<file path="config.mk">
export PLATFORM = asap7
export DESIGN_NAME = alu_flat
export DESIGN_NICKNAME = d
export VERILOG_FILES = /design/src/rtl/alu_if.sv /design/src/rtl/alu.sv /design/src/flat_wrapper.sv
export SDC_FILE = /design/constraint.sdc
export NUM_CORES = 1
export LEC_CHECK = 0
export BUFFER_PORTS_ARGS = -buffer_cell BUFx3_ASAP7_75t_R
export CORE_ASPECT_RATIO = 1.1
export CORE_MARGIN = 1
export CORE_UTILIZATION = 45
export CORNER = TC
export CTS_CLUSTER_DIAMETER = 30
export DETAILED_ROUTE_END_ITERATION = 7
export GPL_ROUTABILITY_DRIVEN = 0
export HOLD_SLACK_MARGIN = 5.0
export PLACE_DENSITY = 0.7
export RECOVER_POWER = 50
export SLEW_MARGIN = 20
export SYNTH_ARGS = -nofsm -noshare
export SYNTH_HDL_FRONTEND = slang
export SYNTH_SLANG_ARGS = --single-unit
</file>
<file path="constraint.sdc">
# times in ps, capacitances in fF
create_clock -name i_clock -period 894 [get_ports i_clock]
set_input_delay 134.1 -clock i_clock [delete_from_list [all_inputs] [get_ports i_clock]]
set_output_delay 134.1 -clock i_clock [all_outputs]
set_load 2 [all_outputs]
</file>
<file path="src/rtl/alu_if.sv">
// Bus-side interface of the datapath add/subtract unit.
// The CPU control side (master) drives the bus and the load/sub controls.
// The ALU (slave) returns G, plus the zero/carry/ovf flags when ALU_FLAGS_EN is defined.
interface alu_if #(
    parameter int WIDTH = 16
);
    logic [WIDTH-1:0] buswire;
    logic             ain;
    logic             gin;
    logic             sub;
    logic [WIDTH-1:0] aluout;
`ifdef ALU_FLAGS_EN
    logic             zero;
    logic             carry;
    logic             ovf;
`endif

    modport master (
        output buswire, ain, gin, sub,
`ifdef ALU_FLAGS_EN
        input  zero, carry, ovf,
`endif
        input  aluout
    );

    modport slave (
        input  buswire, ain, gin, sub,
`ifdef ALU_FLAGS_EN
        output zero, carry, ovf,
`endif
        output aluout
    );
endinterface

</file>
<file path="src/rtl/alu.sv">
// Datapath add/subtract unit of the structural CPU.
// Register A loads from the shared bus.  Register G loads A + bus or A - bus,
// computed by a ripple chain of full-adder cells.  Subtraction inverts the bus
// operand and sets the carry-in to 1.  aluout is G and has no combinational
// path from the bus.
// Optional feature macro: ALU_FLAGS_EN.  When it is defined, the block adds
// zero/carry/ovf flags.  Carry and ovf are captured with G; zero is decoded from G.
module alu #(
    parameter int WIDTH = 16
) (
    input  logic  i_clock,
    input  logic  i_reset,
    alu_if.slave  bus
);
    logic [WIDTH-1:0] r_a;
    logic [WIDTH-1:0] r_g;
    logic [WIDTH-1:0] w_opb;
    logic [WIDTH-1:0] w_sum;
`ifdef ALU_FLAGS_EN
    logic             w_cin_msb;
    logic             w_cout;
    logic             r_carry;
    logic             r_ovf;
`endif

    assign w_opb = bus.buswire ^ {WIDTH{bus.sub}};

    // Ripple-carry chain of full-adder cells, LSB first, with carry-in = sub
    always_comb begin : p_ripple
        logic w_ripple;
        w_ripple = bus.sub;
        w_sum    = '0;
`ifdef ALU_FLAGS_EN
        w_cin_msb = 1'b0;
`endif
        for (int i = 0; i < WIDTH; i++) begin
`ifdef ALU_FLAGS_EN
            if (i == WIDTH - 1) w_cin_msb = w_ripple;
`endif
            w_sum[i] = r_a[i] ^ w_opb[i] ^ w_ripple;
            w_ripple = (r_a[i] & w_opb[i]) | (w_ripple & (r_a[i] ^ w_opb[i]));
        end
`ifdef ALU_FLAGS_EN
        w_cout = w_ripple;
`endif
    end

    // Operand register A: loads the bus on ain; reset takes priority
    always_ff @(posedge i_clock) begin
        if (i_reset)      r_a <= '0;
        else if (bus.ain) r_a <= bus.buswire;
    end

    // Result register G: loads the sum formed from the pre-edge A on gin
    always_ff @(posedge i_clock) begin
        if (i_reset)      r_g <= '0;
        else if (bus.gin) r_g <= w_sum;
    end

    assign bus.aluout = r_g;

`ifdef ALU_FLAGS_EN
    // Carry and signed-overflow flags are captured together with G
    always_ff @(posedge i_clock) begin
        if (i_reset) begin
            r_carry <= 1'b0;
            r_ovf   <= 1'b0;
        end else if (bus.gin) begin
            r_carry <= w_cout;
            r_ovf   <= w_cin_msb ^ w_cout;
        end
    end

    assign bus.zero  = (r_g == '0);
    assign bus.carry = r_carry;
    assign bus.ovf   = r_ovf;
`endif
endmodule

</file>
<file path="src/flat_wrapper.sv">
// flat-port wrapper written by rule: the top's interface ports become plain ports
module alu_flat 
#(
    parameter int WIDTH = 16
)
  (i_clock, i_reset, bus_buswire, bus_ain, bus_gin, bus_sub, bus_aluout);
  alu_if #(.WIDTH(WIDTH)) bus_i ();
  input  logic i_clock;
  input  logic i_reset;
  input wire logic [$bits(bus_i.buswire)-1:0] bus_buswire;
  input wire logic [$bits(bus_i.ain)-1:0] bus_ain;
  input wire logic [$bits(bus_i.gin)-1:0] bus_gin;
  input wire logic [$bits(bus_i.sub)-1:0] bus_sub;
  output wire logic [$bits(bus_i.aluout)-1:0] bus_aluout;
  assign bus_i.buswire = bus_buswire;
  assign bus_i.ain = bus_ain;
  assign bus_i.gin = bus_gin;
  assign bus_i.sub = bus_sub;
  assign bus_aluout = bus_i.aluout;
  alu #(.WIDTH(WIDTH)) u_core (.i_clock(i_clock), .i_reset(i_reset), .bus(bus_i));
endmodule
</file>
## After elaboration in Yosys (flattened, before gate mapping)

Index checks and enable logic that the tools add are counted.

| word-level totals | value |
|---|---|
| register bits | 32 |
| latch bits | 0 |
| memory bits (writable) | 0 |
| memory bits (read-only) | 0 |
| bits of input ports | 21 |
| word-level logic and storage cells | 80 |
| memories kept | 0 |

| cells by class | value |
|---|---|
| $add $sub $neg | 0 |
| $mul | 0 |
| divide/modulo/power cells | 0 |
| $lt $le $gt $ge | 0 |
| equality and inequality tests | 0 |
| shifts and indexed selects | 0 |
| multiplexer cells | 0 |
| bitwise gates (word level) | 78 |
| reduce and logical (&&, ||, !) cells | 0 |

Operators by type and width:

| cell | count |
|---|---|
| $xor 1x1->1 | 32 |
| $and 1x1->1 | 30 |
| $xor 16x16->16 | 1 |
| $or 1x1->1 | 15 |

## Longest topological paths before layout

Gate-level depths: netlist of run 1.

| logic depth | value |
|---|---|
| depth after elaboration | 33 |
| depth in mapped cells | 32 |

## Least setup slack after synthesis of run 1

No wires, ideal clock.

| timing | value |
|---|---|
| path type | input port to flip-flop |
| start | in bus_sub |
| end | reg u_core.r_g[15] (netlist: u_core.bus.aluout[15]) |
| arrival time | 809.8 ps |
| data required time | 876.5 ps |
| setup slack | 66.8 ps |
| stages | 32 |
| buffers on the path | 1 |
| path through | BUFx6f > NAND2x1 > OA21x2 > FAx1 > FAx1 > INVx1 > FAx1 > INVx1 > FAx1 > INVx1 > FAx1 > INVx1 > FAx1 > INVx1 > FAx1 > INVx1 > FAx1 > INVx1 > FAx1 > INVx1 > FAx1 > INVx1 > FAx1 > INVx1 > FAx1 > INVx1 > FAx1 > INVx1 > FAx1 > XOR2x2 > XNOR2x1 > OA21x2 |

| between the ends | value |
|---|---|
| cells in the longest elaborated chain, start to end | 33 |
| elaborated cells between the ends (all ways) | 63 |
| those cells by class | bitwise (63) |

RTL lines:

| element | RTL line | text |
|---|---|---|
| start, declared | flat_wrapper.sv:13 | `input wire logic [$bits(bus_i.sub)-1:0] bus_sub;` |
| $xor 16x16->16 | alu.sv:26 | `assign w_opb = bus.buswire ^ {WIDTH{bus.sub}};` |
| $xor 1x1->1 | alu.sv:41 | `w_ripple = (r_a[i] & w_opb[i]) \| (w_ripple & (r_a[i] ^ w_opb[i]));` |
| $and 1x1->1 | alu.sv:41 |  |
| $or 1x1->1 | alu.sv:41 |  |
| $and 1x1->1 | alu.sv:41 |  |
| $or 1x1->1 | alu.sv:41 |  |
| $and 1x1->1 | alu.sv:41 |  |
| $or 1x1->1 | alu.sv:41 |  |
| [... 17 more ...] | - |  |
| $or 1x1->1 | alu.sv:41 |  |
| $and 1x1->1 | alu.sv:41 |  |
| $or 1x1->1 | alu.sv:41 |  |
| $and 1x1->1 | alu.sv:41 |  |
| $or 1x1->1 | alu.sv:41 |  |
| $and 1x1->1 | alu.sv:41 |  |
| $or 1x1->1 | alu.sv:41 |  |
| $xor 1x1->1 * | alu.sv:40 | `w_sum[i] = r_a[i] ^ w_opb[i] ^ w_ripple;` |
| end signal, assigned | alu.sv:57 | `else if (bus.gin) r_g <= w_sum;` |
| end, declared | alu.sv:16 | `logic [WIDTH-1:0] r_g;` |

Mark *: on every way between the ends. The rest lies on a longest branch, timed or not.
A chain may end at the register's enable or synchronous reset.

## Worst setup path after layout of run 1

| timing | value |
|---|---|
| start | in bus_buswire[0] |
| end | reg u_core.r_g[15] (netlist: u_core.bus.aluout[15]) |

| between the ends | value |
|---|---|
| cells in the longest elaborated chain, start to end | 33 |
| elaborated cells between the ends (all ways) | 34 |
| those cells by class | bitwise (34) |

RTL lines:

| element | RTL line | text |
|---|---|---|
| start, declared | flat_wrapper.sv:10 | `input wire logic [$bits(bus_i.buswire)-1:0] bus_buswire;` |
| $xor 16x16->16 * | alu.sv:26 |  |
| $xor 1x1->1 | alu.sv:41 |  |
| $and 1x1->1 | alu.sv:41 |  |
| $or 1x1->1 * | alu.sv:41 |  |
| $and 1x1->1 * | alu.sv:41 |  |
| $or 1x1->1 * | alu.sv:41 |  |
| $and 1x1->1 * | alu.sv:41 |  |
| $or 1x1->1 * | alu.sv:41 |  |
| [... 17 more ...] | - |  |
| $or 1x1->1 * | alu.sv:41 |  |
| $and 1x1->1 * | alu.sv:41 |  |
| $or 1x1->1 * | alu.sv:41 |  |
| $and 1x1->1 * | alu.sv:41 |  |
| $or 1x1->1 * | alu.sv:41 |  |
| $and 1x1->1 * | alu.sv:41 |  |
| $or 1x1->1 * | alu.sv:41 |  |
| $xor 1x1->1 * | alu.sv:40 |  |

Marks and branches as above.

==> results.md, run 1 <==
* CP arrival at 843 ps
* First-pass GRT wire length at 628 µm
* Top cell type's share of synthesized area at a little under two fifths
* Routed length per instance at between 1 and 1.5 µm
* CTS Sinks at 32
* Worst R2R Setup Slack at about 150 ps
* Fraction of layout cells with a size suffix above 1 at a little over two fifths
* Setup crit start kind: input port
* Setup violators final at 0
* Clock Latency Late Sink at between 40 and 50 ps
* GR Util All Layers at between 5 and 6%
* Fin crit share at 90.2%
* Kind of critical path: in2reg
* Sequential share of power at 48.1%
* Final hold viol count at 0
* Mapped Cells at approximately 190
* Mapped cell area at 25.0 µm²
* Drt first-iter violations at 53
* Synth unique cells at 17
* Synth Net Count at roughly 220
* Total number of vias at ~1500
* Synthesis warning total at 1
* Area post-placement at around 29 µm²
* Leak Pwr at 0.0214 µW
* Clock share of power at 18.3%
* Root Buffer: BUFx2
* Residual DRC at 0
* # Post-CTS Setup Buffers at 0
* Fin nets at 255
* Setup TNS at 0 ps
* Horiz. Die Dim at slightly above 9 µm
* Die ar. at about 90 µm²
* Core area at 53.5 µm²
* Pre-antenna DRT Iters at 2
* H-tree depth at 2
* Predominant post-synthesis flop cell: DFFHQNx1
* Crit path max fanout at 3
* CTS buffer count at 5
* Pin count of the biggest net entering global routing at 33
* Clk buf depth at 2
* Area grow syn2layout at 15.9%
* Grt ovf at 0
* Clock skew at between 3 and 4 ps
* Via-to-Cell Ratio at 5.56
* Die height at just under 10 µm
* Worst Hold Class: reg2reg
* Crit path top cell by count: FAx1
* Net switching power at 31.2 µW
* Dpl hpwl at around 270 µm
* Post-CTS Hold Fix Bufs at 0
* Top cells by count, synth: 44 x INVx1, 32 x DFFHQNx1, 31 x NAND2x1
* Final max-slew violation count at 0
* Row cnt at 28
* Max_slew headroom at 46.3%
* I/O pin cnt at 37
* Switching Fraction at roughly 31%
* Critical path's slowest cell: XOR2x2
* Post-CTS resize count at 0
* Synthesized area per cell at between 0.1 and 0.15 µm²
* Maximum clock rate at around 1200 MHz
* Inserted Diodes at 0
* PortBufs at 36
* Max Cap Viol at 0
* RSZ-0062 raised after global routing: no
* Int Pwr at approximately 70 µW
* Seq cells post-synth at 32
* Detail Route Antenna Nets at 0
* Vias in the first global route at approximately 1500
* Worst vdd ir at 0.000745 V
* Post-synthesis sequential area ratio at 37.3%
* Finished Cell Area at roughly 29 µm²
* Core Util, Final at 54.2%
* Area contributors post-synth: DFFHQNx1 37%, OA211x2 14%, FAx1 11%
* Combinational Power Share at between 30% and 40%
* Minimum clock period at 806 ps
* Post-synth ARST share at 0%
* Outcome: finished, final reports clean
* Kind of end point of the critical path: flop
* Cell with the most instances after synthesis: INVx1
* Transition time at the pin with the least slew margin at approximately 170 ps
* Yosys top cell by area: DFFHQNx1
* CP required at about 930 ps
* Initial core utilization at between 40% and 50%
* PD cells at 3500 nW/µm²
* Final Hold Slack at between 70 and 80 ps
* CP peak stage delay at between 30 and 40 ps
* DRT Wirelength at around 360 µm
* CTS tree: done
* Clock input transition at the sequential cells of the worst setup and hold paths at ~27 ps
## sequential cells by signal, summed over array words and instances (netlist names)
name and count:
u_core.bus.aluout 16, u_core.r_a 16
## path summary, 6_finish.rpt
check / start / end / cells past startpoint
setup / recovery: bus_buswire[0] / u_core.bus.aluout[15] / 33
hold / removal: u_core.bus.aluout[2] / u_core.bus.aluout[2] / 2
setup reg to reg: u_core.r_a[0] / u_core.bus.aluout[15] / 30
hold reg to reg: u_core.bus.aluout[2] / u_core.bus.aluout[2] / 2
## stage by stage
step                power [µW]  instances  setup slack [ps]
floorplan                 78.4        187              66.8
CTS                        103        274              79.3
finish                     101        274              88.1
global placement          85.0        269              27.7
global route               105        274              42.4
detailed placement        85.3        269              23.9
## per-layer routing
| metal | up-vias | part of all wire, % | wire [µm] | GRT usage, % |
|---|---|---|---|---|
| M3 | 78 | 46 | 167 | 10.2 |
| M4 | 26 | 8.6 | 31 | 2.15 |
| M7 | - | 0 | 0 | 0 |
| M6 | 0 | 0 | 0 | 0 |
| M5 | 0 | 6.6 | 24 | 3.57 |
| M2 | 819 | 38 | 137 | 12.0 |
| M1 | 600 | - | - | - |
## critical path, delay by kind of cell
family	cells	cell delay, ps
AO/OA/AOI/OAI	2	47
buffers and inverters	14	249
adder cells (fa/ha/maj)	14	345
XOR/XNOR	2	52
AND/OR/NAND/NOR	1	13
## power groups by stage
stage | Sequential (µW) | Clock [µW] | Combinational (µW)
CTS | 48.8 | 19.0 | 34.9
detailed placement | 50.6 | 0 | 34.8
global placement | 50.5 | 0 | 34.5
global route | 49.0 | 20.2 | 36.1
floorplan | 50.4 | 0 | 28.0
finish | 48.8 | 18.5 | 34.1
## final cells by class
cell class                      instances  area [µm²]
Inverter                               45        1.98
Tap cell                               56        1.63
Sequential cell                        32        9.33
Clock buffer                            5       0.365
Timing Repair Buffer                   37        3.13
Fill cell                             292        24.5
Multi-Input combinational cell         99        12.6
## placed cells by master, fill, tap and decap left out
cell type and count:
BUFx3 30, BUFx2 12, OA211x2 30, INVx2 1
NAND2x1 31, INVx1 44, NOR2x1 1, XOR2x2 14
FAx1 14, XNOR2x1 2, XNOR2x2 2, OA21x2 3
AO21x1 1, AND2x2 1, DFFHQNx1 32
## kinds of logic (layout without fill, tap and decap cells)
kind of cell / after synthesis / in the layout / synth area share [%]
buffers and inverters: 56 / 87 / 12.5
AOI/OAI and AO/OA: 34 / 34 / 15.6
and+or+nand+nor: 33 / 33 / 11.5
DFF: 32 / 32 / 37.3
xor gates and xnor gates: 18 / 18 / 11.7
adders and majority gates: 14 / 14 / 11.4
(Power assumes the default switching activity.)
==> run 2: changes to the inputs <==
CORE_ASPECT_RATIO = 2   (was 1.1)
==> run 2 against run 1 <==
Effect of this change: clock skew up 1.7 ps; clock power up 72%; sequential cell count unchanged; worst setup slack worse by 2.3 ps; utilization up 1.8 points; critical path type unchanged; largest cell class unchanged; register-to-register slack about the same; cell area up 3.8%.
==> results.md, run 2 (same netlist as run 1, synthesis figures left out) <==
* Area grow syn2layout at 20.3%
* Horiz. Die Dim at 7.27 µm (-20%)
* Row cnt at 38 (+36%)
* Worst reg2reg startpoint: u_core.r_a[0]
* Maximum clock rate at 1240 MHz (-0.29%)
* Sequential share of power at 42.5% (-5.6 points)
* Worst vdd ir at 0.00155 V (+110%)
* Fin nets at 255 (unchanged)
* Switching Fraction at 29.0% (-1.7 points)
* Post-CTS resize count at 0 (unchanged)
* Final hold viol count at 0 (unchanged)
* Most common cell after layout, fill and taps aside: INVx1
* RSZ-0062 raised after global routing: no
* Transition time at the pin with the least slew margin at 176 ps (+4.55 ps)
* Die height at 12.5 µm (+28%)
* Dpl hpwl at 275 µm (+2.2%)
* Crit path max fanout at 3 (unchanged)
* Setup crit start kind: input port
* R2R Path End: u_core.bus.aluout[15]
* Setup violators final at 0 (unchanged)
* Placed Cells at 289 (+7.4%)
* Critical path's slowest cell: XOR2x2
* Detail Route Antenna Nets at 0 (unchanged)
* Outcome: finished, final reports clean
* Final non-filler cell total at 297 (+8.4%)
* Routed length per instance at 1.24 µm (-6.0%)
* Clock skew at 5.23 ps (+1.66 ps)
* Cells on worst reg2reg path at 30 (unchanged)
* Crit path top cell by count: FAx1
* CP required at 932 ps (about the same)
* Clock share of power at 27.8% (+9.5 points)
* Total power at 115 µW (+13%)
* Clock input transition at the sequential cells of the worst setup and hold paths at 30 ps (+2 ps)
* Worst R2R Setup Slack at 145 ps (about the same)
* CTS tree: done
* Min-Delay Path Depth at 2 (unchanged)
* DRT Wirelength at 368 µm (+1.9%)
* Area post-placement at 29.3 µm² (+2.0%)
* Max_slew headroom at 44.8% (-1.4 points)
* Core area at 53.7 µm² (+0.49%)
* Total number of vias at 1508 (-0.98%)
* Min-Delay Startpoint: u_core.bus.aluout[2]
* CP arrival at 846 ps (+4 ps)
* Residual DRC at 0 (unchanged)
* Clock Latency Late Sink at 52 ps (+3 ps)
* Inserted Diodes at 0 (unchanged)
* Final Hold Slack at 74.9 ps (-0.150 ps)
* Detailed-routed wire length on M3 at 192 µm (+15%)
* Worst Hold Class: reg2reg
* CTS buffer count at 5 (unchanged)
* First-pass GRT wire length at 641 µm (+2.1%)
* Via-to-Cell Ratio at 5.08 (-8.7%)
* Leak Pwr at 0.0221 µW (+3.3%)
* Kind of end point of the critical path: flop
* Kind of critical path: in2reg
* PortBufs at 36 (unchanged)
* Minimum clock period at 808 ps (+2.31 ps)
* Max Cap Viol at 0 (unchanged)
* Final max-slew violation count at 0 (unchanged)
* Pin count of the biggest net entering global routing at 33 (unchanged)
* Finished Cell Area at 30.1 µm² (+3.8%)
* Pre-antenna DRT Iters at 3 (+1)
* Post-CTS Hold Fix Bufs at 0 (unchanged)
* PD cells at 3810 nW/µm² (+9.0%)
* Fill cells at 283 (-3.1%)
* CP peak stage delay at 31 ps (about the same)
* Clk buf depth at 2 (unchanged)
* Int Pwr at 81.4 µW (+16%)
* Vias in the first global route at 1550 (+3.2%)
* Net switching power at 33.3 µW (+6.8%)
* Drt first-iter violations at 35 (-34%)
* Hold endpoint: u_core.bus.aluout[2]
* Fraction of layout cells with a size suffix above 1 at 43.4% (+0.78 points)
* Root Buffer: BUFx2
* Fin crit share at 90.4% (+0.26 points)
* Setup TNS at 0 ps (unchanged)
* Initial core utilization at 46.6% (-0.23 points)
* I/O pin cnt at 37 (unchanged)
* Die ar. at 91.2 µm² (+2.0%)
* Most frequent cells in the layout: 44 x INVx1, 32 x DFFHQNx1, 31 x NAND2x1
* Combinational Power Share at 29.7% (-3.9 points)
* # Post-CTS Setup Buffers at 0 (unchanged)
* H-tree depth at 2 (unchanged)
* DR WL M4 at 25 µm (-19%)
* GR Util All Layers at 5.56% (-0.077 points)
* Grt ovf at 0 (unchanged)
* M2 WL at 125 µm (-8.8%)
* CTS Sinks at 32 (unchanged)
[run 2: final cells by class]
type	count	area, µm²	area share [%]
tap	76	2.22	7.36
timing repair buffer	37	3.12	10.4
multi-input combinational	99	12.6	41.7
sequential	32	9.33	31.0
inverter	45	1.98	6.59
clock buffer	8	0.889	2.96
[run 2: worst max-delay path, delay by kind of cell]
family	cells	cell delay, ps
AOI/OAI and AO/OA	2	47
buffers and inverters	14	253
xor gates and xnor gates	2	52
adders and majority gates	14	345
and+or+nand+nor	1	13
[run 2: stage by stage]
step	util [%]	setup WS, ps
2_1_floorplan	-	66.8
3_3_place_gp	54.6	24.6
3_5_place_dp	54.6	24.5
4_1_cts	56.2	80.7
5_1_grt	56.0	53.2
6_report	56.0	85.7
[run 2: worst max-delay path by stage]
stage / end / start / slack (ps) / cells after the start
floorplan: u_core.bus.aluout[15] / bus_sub / 67 / 32
global placement: u_core.bus.aluout[15] / bus_buswire[0] / 25 / 33
detailed placement: u_core.bus.aluout[15] / bus_buswire[0] / 25 / 33
CTS: u_core.bus.aluout[15] / bus_buswire[0] / 81 / 33
global route: u_core.bus.aluout[15] / bus_buswire[0] / 53 / 33
finish: u_core.bus.aluout[15] / bus_buswire[0] / 86 / 33
[run 2: power by group through the flow]
stage / Clock [µW] / Combinational, µW / Sequential [µW]
final: 31.9 / 34.1 / 48.8
after global placement: 0 / 34.5 / 50.5
after detailed placement: 0 / 34.8 / 50.6
after CTS: 32.2 / 34.9 / 48.9
after floorplan: 0 / 28.0 / 50.4
after global routing: 33.4 / 36.0 / 49.1
[run 2: routing by layer]
metal  share of wire [%]  GRT usage [%]
M3                    52           11.1
M7                     0              0
M4                   6.8           2.45
M5                   7.1           3.22
M2                    34           10.4
M6                     0              0
==> run 3: changes to the inputs <==
clock period = 870 ps   (was 894 ps; I/O delays follow)
==> run 3 against run 2 <==
Effect of this change: combinational power up 3%; non-clock buffer count up 1; critical path type unchanged; cell area down 0.53%; worst setup slack worse by 14 ps; global-route usage up 0.065 points; largest cell class unchanged; register-to-register slack worse by 22 ps; worst hold slack worse by 0.19 ps; clock-buffer cell count unchanged.
==> results.md, run 3 (same netlist as run 1, synthesis figures left out) <==
* H-tree depth at 2 (unchanged)
* Total power at 110 µW (-4.1%)
* Max Cap Viol at 0 (unchanged)
* Placed Cells at 290 (+0.35%)
* Dpl hpwl at 283 µm (+2.9%)
* Die height at 12.5 µm (unchanged)
* Critical path's slowest cell: XOR2x2
* Setup TNS at 0 ps (unchanged)
* Cells on worst reg2reg path at 30 (unchanged)
* Drt first-iter violations at 32 (-8.6%)
* Crit path top cell by count: FAx1
* Vias in the first global route at 1581 (+2.0%)
* Total number of vias at 1499 (-0.60%)
* R2R Path End: u_core.bus.aluout[15]
* Min-Delay Path Depth at 2 (unchanged)
* Worst vdd ir at 0.00125 V (-20%)
* Root Buffer: BUFx2
* Most frequent cells in the layout: 44 x INVx1, 32 x DFFHQNx1, 31 x NAND2x1, 31 x BUFx3, 30 x OA211x2
* Via-to-Cell Ratio at 5.03 (-0.93%)
* Worst reg2reg startpoint: u_core.r_a[0]
* Fin nets at 256 (+0.39%)
* Worst R2R Setup Slack at 123 ps (-22 ps)
* Critical Path Start: bus_buswire[0]
* Max_slew headroom at 47.3% (+2.5 points)
* Core Util, Final at 55.7% (-0.30 points)
* First-pass GRT wire length at 653 µm (+1.9%)
* Setup violators final at 0 (unchanged)
* Horiz. Die Dim at 7.27 µm (unchanged)
* Core area at 53.7 µm² (unchanged)
* Leak Pwr at 0.0218 µW (-1.5%)
* Fraction of layout cells with a size suffix above 1 at 43.7% (+0.25 points)
* Minimum clock period at between 700 and 800 ps
* # Post-CTS Setup Buffers at 0 (unchanged)
* Maximum clock rate at about 1300 MHz
* Clock skew at 3.70 ps (-1.53 ps)
* Residual DRC at 0 (unchanged)
* CTS buffer count at 5 (unchanged)
* Detail Route Antenna Nets at 0 (unchanged)
* WP depth at 33 (unchanged)
* CP required at 908 ps (-24 ps)
* Clk buf depth at 2 (unchanged)
* CTS tree: done
* Grt ovf at 0 (unchanged)
* Die ar. at 91.2 µm² (unchanged)
* Outcome: finished, final reports clean
* I/O pin cnt at 37 (unchanged)
* Pre-antenna DRT Iters at 2 (-1)
* Kind of critical path: in2reg
* CTS Sinks at 32 (unchanged)
* Transition time at the pin with the least slew margin at 169 ps (-7.94 ps)
* CP delay by family, top: adder cells
* Finished Cell Area at 29.9 µm² (-0.53%)
* Final max-slew violation count at 0 (unchanged)
* Area post-placement at 29.4 µm² (+0.30%)
* Worst Hold Class: reg2reg
* Most common cell after layout, fill and taps aside: INVx1
* Kind of end point of the critical path: flop
* Routed length per instance at 1.24 µm (+0.48%)
* GR Util All Layers at 5.62% (+0.065 points)
* Clock Latency Late Sink at 50 ps (-2 ps)
* CP arrival at 836 ps (-10 ps)
* Area grow syn2layout at 19.6%
* PD cells at 3670 nW/µm² (-3.6%)
* Final non-filler cell total at 298 (+0.34%)
* Post-CTS Hold Fix Bufs at 0 (unchanged)
* PortBufs at 36 (unchanged)
* Row cnt at 38 (unchanged)
* Inserted Diodes at 0 (unchanged)
* CP peak stage delay at 31 ps (about the same)
* Clock input transition at the sequential cells of the worst setup and hold paths at 30 ps (about the same)
* Final hold viol count at 0 (unchanged)
* Worst Path Buf+Inv at 14 (unchanged)
* Crit path max fanout at 3 (unchanged)
* Fin crit share at between 90% and 100%
* Initial core utilization at 46.6% (unchanged)
* Post-CTS resize count at 0 (unchanged)
* Pin count of the biggest net entering global routing at 33 (unchanged)
* Setup crit start kind: input port
* CP endpoint: u_core.bus.aluout[15]
* RSZ-0062 raised after global routing: no
* DRT Wirelength at 371 µm (+0.82%)
==> run 3: cell types whose count changed in the layout (fill, tap and decap cells not counted) <==
cell,before,now
BUFx10,2,0
BUFx3,29,31
BUFx2,13,14
==> run 3: worst reg2reg max path, delay by kind of cell, from the launching register on <==
| family | cells | stage delay [ps] |
|---|---|---|
| flops | 1 | 67 |
| buf+inv | 12 | 223 |
| xor+xnor | 2 | 52 |
| compound gates | 2 | 53 |
| fa+ha+maj | 14 | 345 |
==> run 3: metrics by stage <==
stage,setup WS (ps),hold slack (ps)
3_5_place_dp,6.27,75.6
3_3_place_gp,12.1,75.6
5_1_grt,33.3,76.3
2_1_floorplan,46.4,80.6
4_1_cts,63.3,75.6
6_report,71.7,74.7
==> run 3: worst min-delay path by stage <==
| stage | end | slack, ps | start |
|---|---|---|---|
| after detailed placement | u_core.bus.aluout[3] | 76 | u_core.bus.aluout[3] |
| after floorplan | u_core.bus.aluout[1] | 81 | u_core.bus.aluout[1] |
| after global placement | u_core.bus.aluout[6] | 76 | u_core.bus.aluout[6] |
| after global routing | u_core.bus.aluout[11] | 76 | u_core.bus.aluout[11] |
| after CTS | u_core.bus.aluout[3] | 76 | u_core.bus.aluout[3] |
| final | u_core.bus.aluout[4] | 75 | u_core.bus.aluout[4] |
==> run 3: power breakdown <==
part | switching, µW | total, µW | internal, µW
clock | 14.4 | 24.6 | 10.2
combinational | 17.2 | 35.2 | 18.1
sequential | 1.91 | 50.2 | 48.3
total | 33.5 | 110 | 76.5
==> run 3: cell type report <==
type / count / area (µm²)
Inverter: 45 / 1.98
Tap cell: 76 / 2.22
Multi-Input combinational cell: 99 / 12.6
Fill cell: 306 / 23.8
Clock buffer: 8 / 0.627
Timing Repair Buffer: 38 / 3.22
Sequential cell: 32 / 9.33
==> run 3: layer usage <==
layer  GRT usage (%)  vias to the layer above  wire length (µm)
M5              3.09                        0                25
M4              2.59                       29                29
M6                 0                        0                 0
M1                 -                      604                 -
M2              10.2                      802               115
M3              11.6                       64               201
M7                 0                        -                 0
